$ cat src/rtl/multicycle_control_if.sv
// Control-unit bundle: instruction fields and flags in, datapath enables/selects,
// status and debug out. The control unit sits on the slave side.
interface multicycle_control_if #(
    parameter int CNTW = 32
);
    logic [5:0]      opcode;
    logic [5:0]      funct;
    logic            zero;
    logic            iord;
    logic            memwrite;
    logic            irwrite;
    logic            regdst;
    logic            memtoreg;
    logic            regwrite;
    logic            alusrca;
    logic [1:0]      alusrcb;
    logic [1:0]      pcsrc;
    logic            pcen;
    logic [2:0]      alucontrol;
    logic            illegal;
    logic            illegal_seen;
    logic [CNTW-1:0] retired;
    logic [3:0]      state;

    modport slave (
        input  opcode, funct, zero,
        output iord, memwrite, irwrite, regdst, memtoreg, regwrite, alusrca,
               alusrcb, pcsrc, pcen, alucontrol, illegal, illegal_seen,
               retired, state
    );

    modport master (
        output opcode, funct, zero,
        input  iord, memwrite, irwrite, regdst, memtoreg, regwrite, alusrca,
               alusrcb, pcsrc, pcen, alucontrol, illegal, illegal_seen,
               retired, state
    );
endinterface

$ cat src/rtl/multicycle_control.sv
// Multicycle MIPS control FSM: Moore decode of every datapath control from the
// current state, plus illegal-instruction flags and a retired-instruction counter.
module multicycle_control #(
    parameter bit ENABLE_IMM  = 1'b1,
    parameter bit ENABLE_JUMP = 1'b1,
    parameter int CNTW        = 32
) (
    input  logic                 clk,
    input  logic                 rst_n,
    multicycle_control_if.slave  bus
);

    typedef enum logic [3:0] {
        S_FETCH   = 4'd0,
        S_DECODE  = 4'd1,
        S_MEMADR  = 4'd2,
        S_MEMRD   = 4'd3,
        S_MEMWB   = 4'd4,
        S_MEMWR   = 4'd5,
        S_RTYPEEX = 4'd6,
        S_RTYPEWB = 4'd7,
        S_BEQEX   = 4'd8,
        S_IMMEX   = 4'd9,
        S_IMMWB   = 4'd10,
        S_JEX     = 4'd11,
        S_RESET   = 4'd15
    } state_t;

    localparam logic [5:0] OP_RTYPE = 6'b000000;
    localparam logic [5:0] OP_LW    = 6'b100011;
    localparam logic [5:0] OP_SW    = 6'b101011;
    localparam logic [5:0] OP_BEQ   = 6'b000100;
    localparam logic [5:0] OP_ADDI  = 6'b001000;
    localparam logic [5:0] OP_SLTI  = 6'b001010;
    localparam logic [5:0] OP_J     = 6'b000010;

    localparam logic [2:0] ALU_ADD = 3'b010;
    localparam logic [2:0] ALU_SUB = 3'b110;
    localparam logic [2:0] ALU_AND = 3'b000;
    localparam logic [2:0] ALU_OR  = 3'b001;
    localparam logic [2:0] ALU_SLT = 3'b111;

    state_t          state_q, state_d;
    logic            illegal_seen_q, illegal_seen_d;
    logic [CNTW-1:0] retired_q, retired_d;

    logic       iord_s, memwrite_s, irwrite_s, regdst_s, memtoreg_s;
    logic       regwrite_s, alusrca_s, pcwrite_s, branch_s, illegal_s;
    logic [1:0] alusrcb_s, pcsrc_s;
    logic [2:0] alucontrol_s;
    logic       terminal_s;

    function automatic logic opcode_legal(input logic [5:0] op);
        logic ok;
        case (op)
            OP_LW, OP_SW, OP_RTYPE, OP_BEQ: ok = 1'b1;
            OP_ADDI, OP_SLTI:               ok = ENABLE_IMM;
            OP_J:                           ok = ENABLE_JUMP;
            default:                        ok = 1'b0;
        endcase
        return ok;
    endfunction

    function automatic logic funct_known(input logic [5:0] fn);
        logic ok;
        case (fn)
            6'b100000, 6'b100010, 6'b100100, 6'b100101, 6'b101010: ok = 1'b1;
            default:                                               ok = 1'b0;
        endcase
        return ok;
    endfunction

    // Unknown funct codes fall back to add so the write-back still has a defined value.
    function automatic logic [2:0] alu_from_funct(input logic [5:0] fn);
        logic [2:0] alu;
        case (fn)
            6'b100000: alu = ALU_ADD;
            6'b100010: alu = ALU_SUB;
            6'b100100: alu = ALU_AND;
            6'b100101: alu = ALU_OR;
            6'b101010: alu = ALU_SLT;
            default:   alu = ALU_ADD;
        endcase
        return alu;
    endfunction

    // State, sticky illegal flag and retirement counter registers.
    always_ff @(posedge clk or negedge rst_n) begin
        if (!rst_n) begin
            state_q        <= S_RESET;
            illegal_seen_q <= 1'b0;
            retired_q      <= '0;
        end else begin
            state_q        <= state_d;
            illegal_seen_q <= illegal_seen_d;
            retired_q      <= retired_d;
        end
    end

    // Next-state selection.
    always_comb begin
        state_d = S_FETCH;
        case (state_q)
            S_RESET:  state_d = S_FETCH;
            S_FETCH:  state_d = S_DECODE;
            S_DECODE: begin
                case (bus.opcode)
                    OP_LW, OP_SW: state_d = S_MEMADR;
                    OP_RTYPE:     state_d = S_RTYPEEX;
                    OP_BEQ:       state_d = S_BEQEX;
                    OP_ADDI, OP_SLTI: begin
                        if (ENABLE_IMM) begin
                            state_d = S_IMMEX;
                        end else begin
                            state_d = S_FETCH;
                        end
                    end
                    OP_J: begin
                        if (ENABLE_JUMP) begin
                            state_d = S_JEX;
                        end else begin
                            state_d = S_FETCH;
                        end
                    end
                    default:      state_d = S_FETCH;
                endcase
            end
            S_MEMADR: begin
                if (bus.opcode == OP_SW) begin
                    state_d = S_MEMWR;
                end else begin
                    state_d = S_MEMRD;
                end
            end
            S_MEMRD:   state_d = S_MEMWB;
            S_RTYPEEX: state_d = S_RTYPEWB;
            S_IMMEX:   state_d = S_IMMWB;
            S_MEMWB, S_MEMWR, S_RTYPEWB, S_BEQEX, S_IMMWB, S_JEX: state_d = S_FETCH;
            default:   state_d = S_FETCH;
        endcase
    end

    // Moore control decode; only alucontrol/illegal look at the sampled IR fields.
    always_comb begin
        iord_s       = 1'b0;
        memwrite_s   = 1'b0;
        irwrite_s    = 1'b0;
        regdst_s     = 1'b0;
        memtoreg_s   = 1'b0;
        regwrite_s   = 1'b0;
        alusrca_s    = 1'b0;
        pcwrite_s    = 1'b0;
        branch_s     = 1'b0;
        illegal_s    = 1'b0;
        alusrcb_s    = 2'b00;
        pcsrc_s      = 2'b00;
        alucontrol_s = 3'b000;
        terminal_s   = 1'b0;
        case (state_q)
            S_FETCH: begin
                irwrite_s    = 1'b1;
                pcwrite_s    = 1'b1;
                alusrcb_s    = 2'b01;
                alucontrol_s = ALU_ADD;
            end
            S_DECODE: begin
                alusrcb_s    = 2'b11;
                alucontrol_s = ALU_ADD;
                illegal_s    = ~opcode_legal(bus.opcode);
            end
            S_MEMADR: begin
                alusrca_s    = 1'b1;
                alusrcb_s    = 2'b10;
                alucontrol_s = ALU_ADD;
            end
            S_MEMRD: iord_s = 1'b1;
            S_MEMWB: begin
                regwrite_s = 1'b1;
                memtoreg_s = 1'b1;
                terminal_s = 1'b1;
            end
            S_MEMWR: begin
                iord_s     = 1'b1;
                memwrite_s = 1'b1;
                terminal_s = 1'b1;
            end
            S_RTYPEEX: begin
                alusrca_s    = 1'b1;
                alucontrol_s = alu_from_funct(bus.funct);
                illegal_s    = ~funct_known(bus.funct);
            end
            S_RTYPEWB: begin
                regwrite_s = 1'b1;
                regdst_s   = 1'b1;
                terminal_s = 1'b1;
            end
            S_BEQEX: begin
                alusrca_s    = 1'b1;
                alucontrol_s = ALU_SUB;
                branch_s     = 1'b1;
                pcsrc_s      = 2'b01;
                terminal_s   = 1'b1;
            end
            S_IMMEX: begin
                alusrca_s = 1'b1;
                alusrcb_s = 2'b10;
                if (bus.opcode == OP_SLTI) begin
                    alucontrol_s = ALU_SLT;
                end else begin
                    alucontrol_s = ALU_ADD;
                end
            end
            S_IMMWB: begin
                regwrite_s = 1'b1;
                terminal_s = 1'b1;
            end
            S_JEX: begin
                pcwrite_s  = 1'b1;
                pcsrc_s    = 2'b10;
                terminal_s = 1'b1;
            end
            default: begin
                iord_s = 1'b0;
            end
        endcase
    end

    // Sticky illegal flag and retirement count on leaving a terminal state.
    always_comb begin
        illegal_seen_d = illegal_seen_q | illegal_s;
        if (terminal_s) begin
            retired_d = retired_q + {{(CNTW-1){1'b0}}, 1'b1};
        end else begin
            retired_d = retired_q;
        end
    end

    assign bus.iord         = iord_s;
    assign bus.memwrite     = memwrite_s;
    assign bus.irwrite      = irwrite_s;
    assign bus.regdst       = regdst_s;
    assign bus.memtoreg     = memtoreg_s;
    assign bus.regwrite     = regwrite_s;
    assign bus.alusrca      = alusrca_s;
    assign bus.alusrcb      = alusrcb_s;
    assign bus.pcsrc        = pcsrc_s;
    assign bus.pcen         = pcwrite_s | (branch_s & bus.zero);
    assign bus.alucontrol   = alucontrol_s;
    assign bus.illegal      = illegal_s;
    assign bus.illegal_seen = illegal_seen_q;
    assign bus.retired      = retired_q;
    assign bus.state        = state_q;

endmodule

$ cat src/flat_wrapper.sv
// flat-port wrapper written by rule: the top's interface ports become plain ports
module multicycle_control_flat 
#(
    parameter bit ENABLE_IMM  = 1'b1,
    parameter bit ENABLE_JUMP = 1'b1,
    parameter int CNTW        = 32
)
  (clk, rst_n, bus_opcode, bus_funct, bus_zero, bus_iord, bus_memwrite, bus_irwrite, bus_regdst, bus_memtoreg, bus_regwrite, bus_alusrca, bus_alusrcb, bus_pcsrc, bus_pcen, bus_alucontrol, bus_illegal, bus_illegal_seen, bus_retired, bus_state);
  multicycle_control_if #(.CNTW(CNTW)) bus_i ();
  input  logic clk;
  input  logic rst_n;
  input wire logic [$bits(bus_i.opcode)-1:0] bus_opcode;
  input wire logic [$bits(bus_i.funct)-1:0] bus_funct;
  input wire logic [$bits(bus_i.zero)-1:0] bus_zero;
  output wire logic [$bits(bus_i.iord)-1:0] bus_iord;
  output wire logic [$bits(bus_i.memwrite)-1:0] bus_memwrite;
  output wire logic [$bits(bus_i.irwrite)-1:0] bus_irwrite;
  output wire logic [$bits(bus_i.regdst)-1:0] bus_regdst;
  output wire logic [$bits(bus_i.memtoreg)-1:0] bus_memtoreg;
  output wire logic [$bits(bus_i.regwrite)-1:0] bus_regwrite;
  output wire logic [$bits(bus_i.alusrca)-1:0] bus_alusrca;
  output wire logic [$bits(bus_i.alusrcb)-1:0] bus_alusrcb;
  output wire logic [$bits(bus_i.pcsrc)-1:0] bus_pcsrc;
  output wire logic [$bits(bus_i.pcen)-1:0] bus_pcen;
  output wire logic [$bits(bus_i.alucontrol)-1:0] bus_alucontrol;
  output wire logic [$bits(bus_i.illegal)-1:0] bus_illegal;
  output wire logic [$bits(bus_i.illegal_seen)-1:0] bus_illegal_seen;
  output wire logic [$bits(bus_i.retired)-1:0] bus_retired;
  output wire logic [$bits(bus_i.state)-1:0] bus_state;
  assign bus_i.opcode = bus_opcode;
  assign bus_i.funct = bus_funct;
  assign bus_i.zero = bus_zero;
  assign bus_iord = bus_i.iord;
  assign bus_memwrite = bus_i.memwrite;
  assign bus_irwrite = bus_i.irwrite;
  assign bus_regdst = bus_i.regdst;
  assign bus_memtoreg = bus_i.memtoreg;
  assign bus_regwrite = bus_i.regwrite;
  assign bus_alusrca = bus_i.alusrca;
  assign bus_alusrcb = bus_i.alusrcb;
  assign bus_pcsrc = bus_i.pcsrc;
  assign bus_pcen = bus_i.pcen;
  assign bus_alucontrol = bus_i.alucontrol;
  assign bus_illegal = bus_i.illegal;
  assign bus_illegal_seen = bus_i.illegal_seen;
  assign bus_retired = bus_i.retired;
  assign bus_state = bus_i.state;
  multicycle_control #(.ENABLE_IMM(ENABLE_IMM), .ENABLE_JUMP(ENABLE_JUMP), .CNTW(CNTW)) u_core (.clk(clk), .rst_n(rst_n), .bus(bus_i));
endmodule
$ cat config.mk
export PLATFORM = asap7
export DESIGN_NAME = multicycle_control_flat
export DESIGN_NICKNAME = d
export VERILOG_FILES = /design/src/rtl/multicycle_control_if.sv /design/src/rtl/multicycle_control.sv /design/src/flat_wrapper.sv
export SDC_FILE = /design/constraint.sdc
export NUM_CORES = 1
export LEC_CHECK = 0
export BUFFER_PORTS_ARGS = -buffer_cell BUFx2_ASAP7_75t_R
export CAP_MARGIN = 20
export CORE_MARGIN = 2
export CORE_UTILIZATION = 58
export CORNER = BC
export CTS_CLUSTER_DIAMETER = 50
export DETAILED_ROUTE_END_ITERATION = 8
export PLACE_DENSITY = 0.95
export SLEW_MARGIN = 40
export SYNTH_ARGS = -nofsm -noshare
export SYNTH_HDL_FRONTEND = slang
export SYNTH_SLANG_ARGS = --single-unit
$ cat constraint.sdc
# times in ps, capacitances in fF
create_clock -name clk -period 340 [get_ports clk]
set_clock_uncertainty 15 [all_clocks]
set_input_delay 17 -clock clk [delete_from_list [all_inputs] [get_ports clk]]
set_output_delay 17 -clock clk [all_outputs]
set_load 1 [all_outputs]
### Yosys cells after proc, flatten, opt, wreduce, memory -nomap -nowiden

Index checks and enable logic that the tools add are counted.

* bits in registers: 37
* input port bits: 15
* output and inout port bits: 53
* logic and storage cells: 67

* $add $sub $neg: 1
* eq/ne operators: 22
* multiplexer cells: 23
* bitwise logic cells: 5
* reductions and logical operators: 13

Operators with widths (count)
* equality test 6 bit, second input constant: 7
* adder 32 x 1 -> 32 bit, second input constant: 1
* one-hot mux 3 bit (4 select lines): 2
* one-hot mux 4 bit (6 select lines): 1
* one-hot mux 4 bit (5 select lines): 1
* equality test 4 x 3 -> 1 bit, second input constant: 4
* equality test 4 bit, second input constant: 4
* 2-to-1 mux 1 bit: 14
* equality test 6 x 4 -> 1 bit, second input constant: 2
* OR reduction 2 bit: 5
* equality test 4 x 2 -> 1 bit, second input constant: 2
* OR reduction 7 bit: 1
* equality test 6 x 2 -> 1 bit, second input constant: 1
* equality test 6 x 3 -> 1 bit, second input constant: 1
* logical NOT 6 bit: 1
* 2-to-1 mux 3 bit: 2
* one-hot mux 2 bit (3 select lines): 1
* OR reduction 3 bit: 2
* OR reduction 6 bit: 1
* OR reduction 5 bit: 1
* equality test 4 x 1 -> 1 bit, second input constant: 1
* logical NOT 4 bit: 1
* one-hot mux 2 bit (2 select lines): 1
* OR reduction 4 bit: 1
* other kinds (4): 6

### Longest topological paths before layout

* depth in word-level cells: 7
* mapped depth: 7
* mapped depth without buffers: 5

### Worst setup path after synthesis

OpenSTA, ideal clock, no wires.

* kind: reg2reg
* from: register u_core.state_q[1], in the netlist u_core.bus.state[1]
* to: register u_core.retired_q[27], in the netlist u_core.bus.retired[27]
* library setup time: 15.4 ps
* data arrival time: 179.2 ps
* setup slack: 130.4 ps
* cell stages (with the launch flop): 7
* path buffers: 1
* period minus slack after synthesis: 209.6 ps
* path through: DFFASRHQNx1 INVx3 OA211x2 BUFx3 OA211x2 AND5x1 XNOR2x1

* word-level cells in the longest chain between the ends: 3
* elaborated cells on any way between the ends: 8

RTL lines
* start: declaration: RTL line multicycle_control.sv:43 `state_t state_q, state_d;`
* start signal: assignment: RTL line multicycle_control.sv:94 `state_q <= state_d;`
* equality test 4 x 3 -> 1 bit or equality test 4 bit (tied branches): RTL line multicycle_control.sv:159 `case (state_q)`
* OR reduction 6 bit (no line) *
* 2-to-1 mux 1 bit *: RTL line multicycle_control.sv:159
* end signal: assignment: RTL line multicycle_control.sv:96 `retired_q <= retired_d;`
* end: declaration: RTL line multicycle_control.sv:45 `logic [CNTW-1:0] retired_q, retired_d;`

Mark *: on every way between the ends. The rest lies on a longest branch, timed or not.
A chain may end at the register's enable or synchronous reset.

### Final worst setup path

* from: register u_core.state_q[0], in the netlist u_core.bus.state[0]
* to: output port bus_illegal

* word-level cells in the longest chain between the ends: 2
* elaborated cells on any way between the ends: 3

RTL lines
* equality test 4 x 3 -> 1 bit or equality test 4 x 1 -> 1 bit (tied branches): RTL line multicycle_control.sv:159
* one-hot mux 1 bit (2 select lines) *: RTL line multicycle_control.sv:159
* end: declaration: RTL line flat_wrapper.sv:26 `output wire logic [$bits(bus_i.illegal)-1:0] bus_illegal;`

Marked as above.

==> reports/summary.md <==
The switching share of total power works out to 41.4%. The critical path in this run is classified as flip-flop to output port. Port buffering added 67 buffers. Of the cells placed in the final design, the portion with a size suffix greater than 1 is 34.4%. The number of filler instances in the final layout is 300, and the average instance area after synthesis is 0.138 µm². 68 I/O pins were placed. Yosys attributes the largest share of cell area to DFFASRHQNx1_ASAP7_75t_R 41%, XNOR2x1_ASAP7_75t_R 9.2%, INVx1_ASAP7_75t_R 6.0%.

For this run, the share of the core covered by cells in the final layout is 76.9%. The tree is rooted in a BUFx2_ASAP7_75t_R. Setup repair after global routing left no endpoint under its margin. The top routing layer in use is M5.

In this run the static leakage power is 0.0217 µW. Along the worst path, the maximum fanout reaches 14. After global routing the overflow that remains totals 0. For the worst-skew pair, the clock arrives at the later sink with an insertion delay of 40 ps. For this run, the register share of the synthesized area comes to 40.9%. In the final layout, the multi-input gates occupy 17.0 µm².

The detailed-routed wire length on M4 is 104 µm, and the number of standard-cell rows in the floorplan is 27. At the worst endpoint, the required time is 308 ps. After routing the design area is 42.7 µm². The final number of hold-violating endpoints was 0; the number of buffer and inverter stages on the critical path was 2. Counting every sink on the clock net gives 37.

The slowest stage cell on the critical path was DFFASRHQNx1_ASAP7_75t_R. Across all register-to-register paths, the minimum setup slack is 87 ps. 0 antenna diodes ended up in the layout. From left edge to right edge, the die measures 11.7 µm. The die covers 137 µm².

Counting flops and latches in the post-synthesis netlist gives 37. Number of max-slew violations in the final report: 0. For the count of unresolved DRC violations after routing, the log shows 0. After synthesis, the netlist uses 30 different library cells. The worst path uses 76.8% of the clock period. The signal on the critical path passes through INVx3 > OR4x1 > NOR2x1 > AO32x1 > BUFx2. For the number of setup violations in the final report, the log shows 0. Grouping stages by cell kind, the critical path spends the most delay in flip-flops.

The tool flagged a number of max-cap violations equal to 0. The internal portion of the total power is 259 µW. In this run, CTS created clock tree buffers numbering 5.

The worst register-to-register path ends at u_core.bus.retired[14]. After detailed routing, the M3 layer carries 379 µm of wire. TritonCTS built the clock tree.

Data on the critical path arrives at its endpoint at 229 ps. The largest net degree at the start of global routing is 34, and the part of the total power dissipated in combinational logic is 44.4%. For this run, the slowest stage of the critical path takes 78 ps.

Net load switching power: 183 µW. The sum of negative setup slack was 0 ps; the die height was 11.7 µm. Compared with the post-synthesis result, the final layout area differs by 24.5%. Of the post-synthesis cell area, the dominant cell type holds 40.9%. For the pin with the worst max-slew slack, the measured transition is 114 ps. The total global-route track usage is 6.68%. The post-CTS clock slew at the launch and capture registers of the worst setup and hold paths is 27 ps. The tools report the count of synthesis-stage warnings from yosys as 1. The number of nets in the finished design was 372; the post-synthesis instance area was 34.3 µm². In this run the critical register-to-register path is launched from u_core.bus.state[2].

Registers are responsible for 36.1% of the overall power. In this run the remaining antenna-violating nets after routing total 0. The via count of the first global-routing pass came out at 2458. Number of buffers added for setup after CTS: 0.

The effective utilization at floorplan came out at 61.8%. Post-detailed-route via-to-cell ratio: 6.37. Of all cell types, the one taking the most synthesized area is DFFASRHQNx1_ASAP7_75t_R. The cell count after synthesis is 248.

The run finished with clean final reports. Class of the tightest hold or removal check: input pin to asynchronous set/reset pin. For the M2 routed wirelength after detailed routing, the log shows 229 µm.

The worst setup path is captured at an output port. The routed wire length came out at 745 µm. Summing all flip-flop and latch instances after layout gives 14.0 µm². In this run the deepest clock path goes through 2 buffers.

The critical path runs through a total of 5 cells. The first global-routing pass estimated 1200 µm of wire. Floorplan core area: 55.5 µm².

The final weighted congestion of routability-driven global placement was 0.561. The detailed-route via count is 2626, and the clock network power share is 19.5%. For this design the ratio of total power to cell area is 10400 nW/µm². The H-tree generated during clock tree synthesis spans 2 levels. The run gives 3.20 mV as the highest ir drop seen on vdd.

Counting cells, the worst reg-to-reg path comes to 4. STA classifies the critical path startpoint as a flip-flop. The tools report the total placed instance area as 41.5 µm². Based on the critical path, the design can be clocked at up to 3.83 GHz.

The first-pass iteration count of the detailed router came out at 2. The post-detailed-placement half-perimeter wirelength was 605 µm; the final critical path time including I/O delays and setup was 261 ps. For the worst slew margin relative to its limit, the log shows 64.5%.

The tools report the first-iteration detailed-routing DRC count as 104. Dividing the detail-routed wire length by the instance count gives 1.81 µm.
layout make-up:
cell class	instances	share of cell area, %
tie	37	3.79
clock buffer	6	1.02
inverter	51	5.70
clock inverter	2	0.410
multi-input combinational	150	39.7
timing repair buffer	75	12.8
tap	54	3.69
sequential	37	32.8
synth_stat cells:
| cell | instances |
|---|---|
| INVx1_ASAP7_75t_R | 47 |
| DFFASRHQNx1_ASAP7_75t_R | 37 |
| NOR2x1_ASAP7_75t_R | 18 |
| XNOR2x1_ASAP7_75t_R | 18 |
| AND3x1_ASAP7_75t_R | 14 |
| AND4x1_ASAP7_75t_R | 13 |
| OR3x1_ASAP7_75t_R | 13 |
| OR4x1_ASAP7_75t_R | 12 |
| XNOR2x2_ASAP7_75t_R | 12 |
| AO21x1_ASAP7_75t_R | 9 |
| OA211x2_ASAP7_75t_R | 9 |
| AND2x2_ASAP7_75t_R | 6 |
| BUFx2_ASAP7_75t_R | 6 |
| OR5x1_ASAP7_75t_R | 6 |
| AND5x1_ASAP7_75t_R | 4 |
| OR2x2_ASAP7_75t_R | 4 |
| OA21x2_ASAP7_75t_R | 3 |
| AOI21x1_ASAP7_75t_R | 2 |
| BUFx6f_ASAP7_75t_R | 2 |
| INVx3_ASAP7_75t_R | 2 |
| NAND2x1_ASAP7_75t_R | 2 |
| AND5x2_ASAP7_75t_R | 1 |
| AO22x1_ASAP7_75t_R | 1 |
| AO32x1_ASAP7_75t_R | 1 |
| BUFx3_ASAP7_75t_R | 1 |
| INVx4_ASAP7_75t_R | 1 |
| INVx8_ASAP7_75t_R | 1 |
| OAI21x1_ASAP7_75t_R | 1 |
| TIEHIx1_ASAP7_75t_R | 1 |
| XOR2x2_ASAP7_75t_R | 1 |
registers in the layout, summed over array words and instances (netlist names):
name / flops
u_core.bus.illegal_seen: 1
u_core.bus.retired: 32
u_core.bus.state: 4
power groups by stage:
stage | clock [µW] | sequential [µW] | combinational (µW)
CTS | 86.7 | 159 | 198
global placement | 0 | 162 | 193
global route | 92.5 | 161 | 207
floorplan | 0 | 142 | 160
finish | 86.3 | 160 | 197
detailed placement | 0 | 163 | 196
through the flow:
step | power [µW] | worst slack (ps) | std cells | hold WS (ps)
3_5_place_dp | 358 | 94.1 | 396 | 24.6
2_1_floorplan | 302 | 130 | 284 | -23.8
6_report | 443 | 78.8 | 412 | 3.21
5_1_grt | 461 | 71.0 | 412 | 3.43
3_3_place_gp | 355 | 98.2 | 396 | 24.2
4_1_cts | 444 | 80.6 | 412 | 2.13
layer usage:
metal	GRT usage, %	up-vias
M6	0	0
M7	0	-
M4	3.39	36
M1	-	982
M5	2.13	0
M3	14.1	220
M2	12.9	1388
cell families (layout without fill, tap and decap cells):
kind of cell	count (synthesis)	count (layout)	share of synthesized area, %
AO/OA/AOI/OAI	26	26	7.99
XOR/XNOR	31	31	15.3
buffers and inverters	60	134	9.48
flip-flops	37	37	40.9
other	1	37	0.128
AND/OR/NAND/NOR	93	93	26.2
worst min-delay path, stage by stage:
cell and delay, ps:
BUFx2_ASAP7_75t_R 10, BUFx2_ASAP7_75t_R 11, BUFx2_ASAP7_75t_R 11, BUFx2_ASAP7_75t_R 12, BUFx2_ASAP7_75t_R 18
worst max-delay path by stage:
stage,startpoint,slack (ps),endpoint
4_1_cts,u_core.bus.state[0],81,bus_illegal
6_report,u_core.bus.state[0],79,bus_illegal
3_3_place_gp,u_core.bus.state[2],98,u_core.bus.retired[14]
2_1_floorplan,u_core.bus.state[1],130,u_core.bus.retired[27]
3_5_place_dp,u_core.bus.state[2],94,u_core.bus.retired[14]
5_1_grt,u_core.bus.state[0],71,bus_illegal
placed cells by master (no fill, tap or decap), drive strengths merged, types with 2 or more instances in the layout:
| master | instances |
|---|---|
| AOI21 | 2 |
| AND3 | 14 |
| OR4 | 12 |
| INV | 53 |
| DFFASRHQN | 37 |
| AO21 | 9 |
| OR5 | 6 |
| BUF | 81 |
| XNOR2 | 30 |
| TIEHI | 37 |
| OR2 | 4 |
| OA211 | 9 |
| NOR2 | 18 |
| AND5 | 5 |
| OA21 | 3 |
| AND4 | 13 |
| NAND2 | 2 |
| OR3 | 13 |
| AND2 | 6 |
what timing repair did:
item                      CTS  global route
hold endpoints to repair   35             0
gates resized for setup     0             0
hold buffers                8             0
Note: power is estimated with default switching activity, not from simulation.
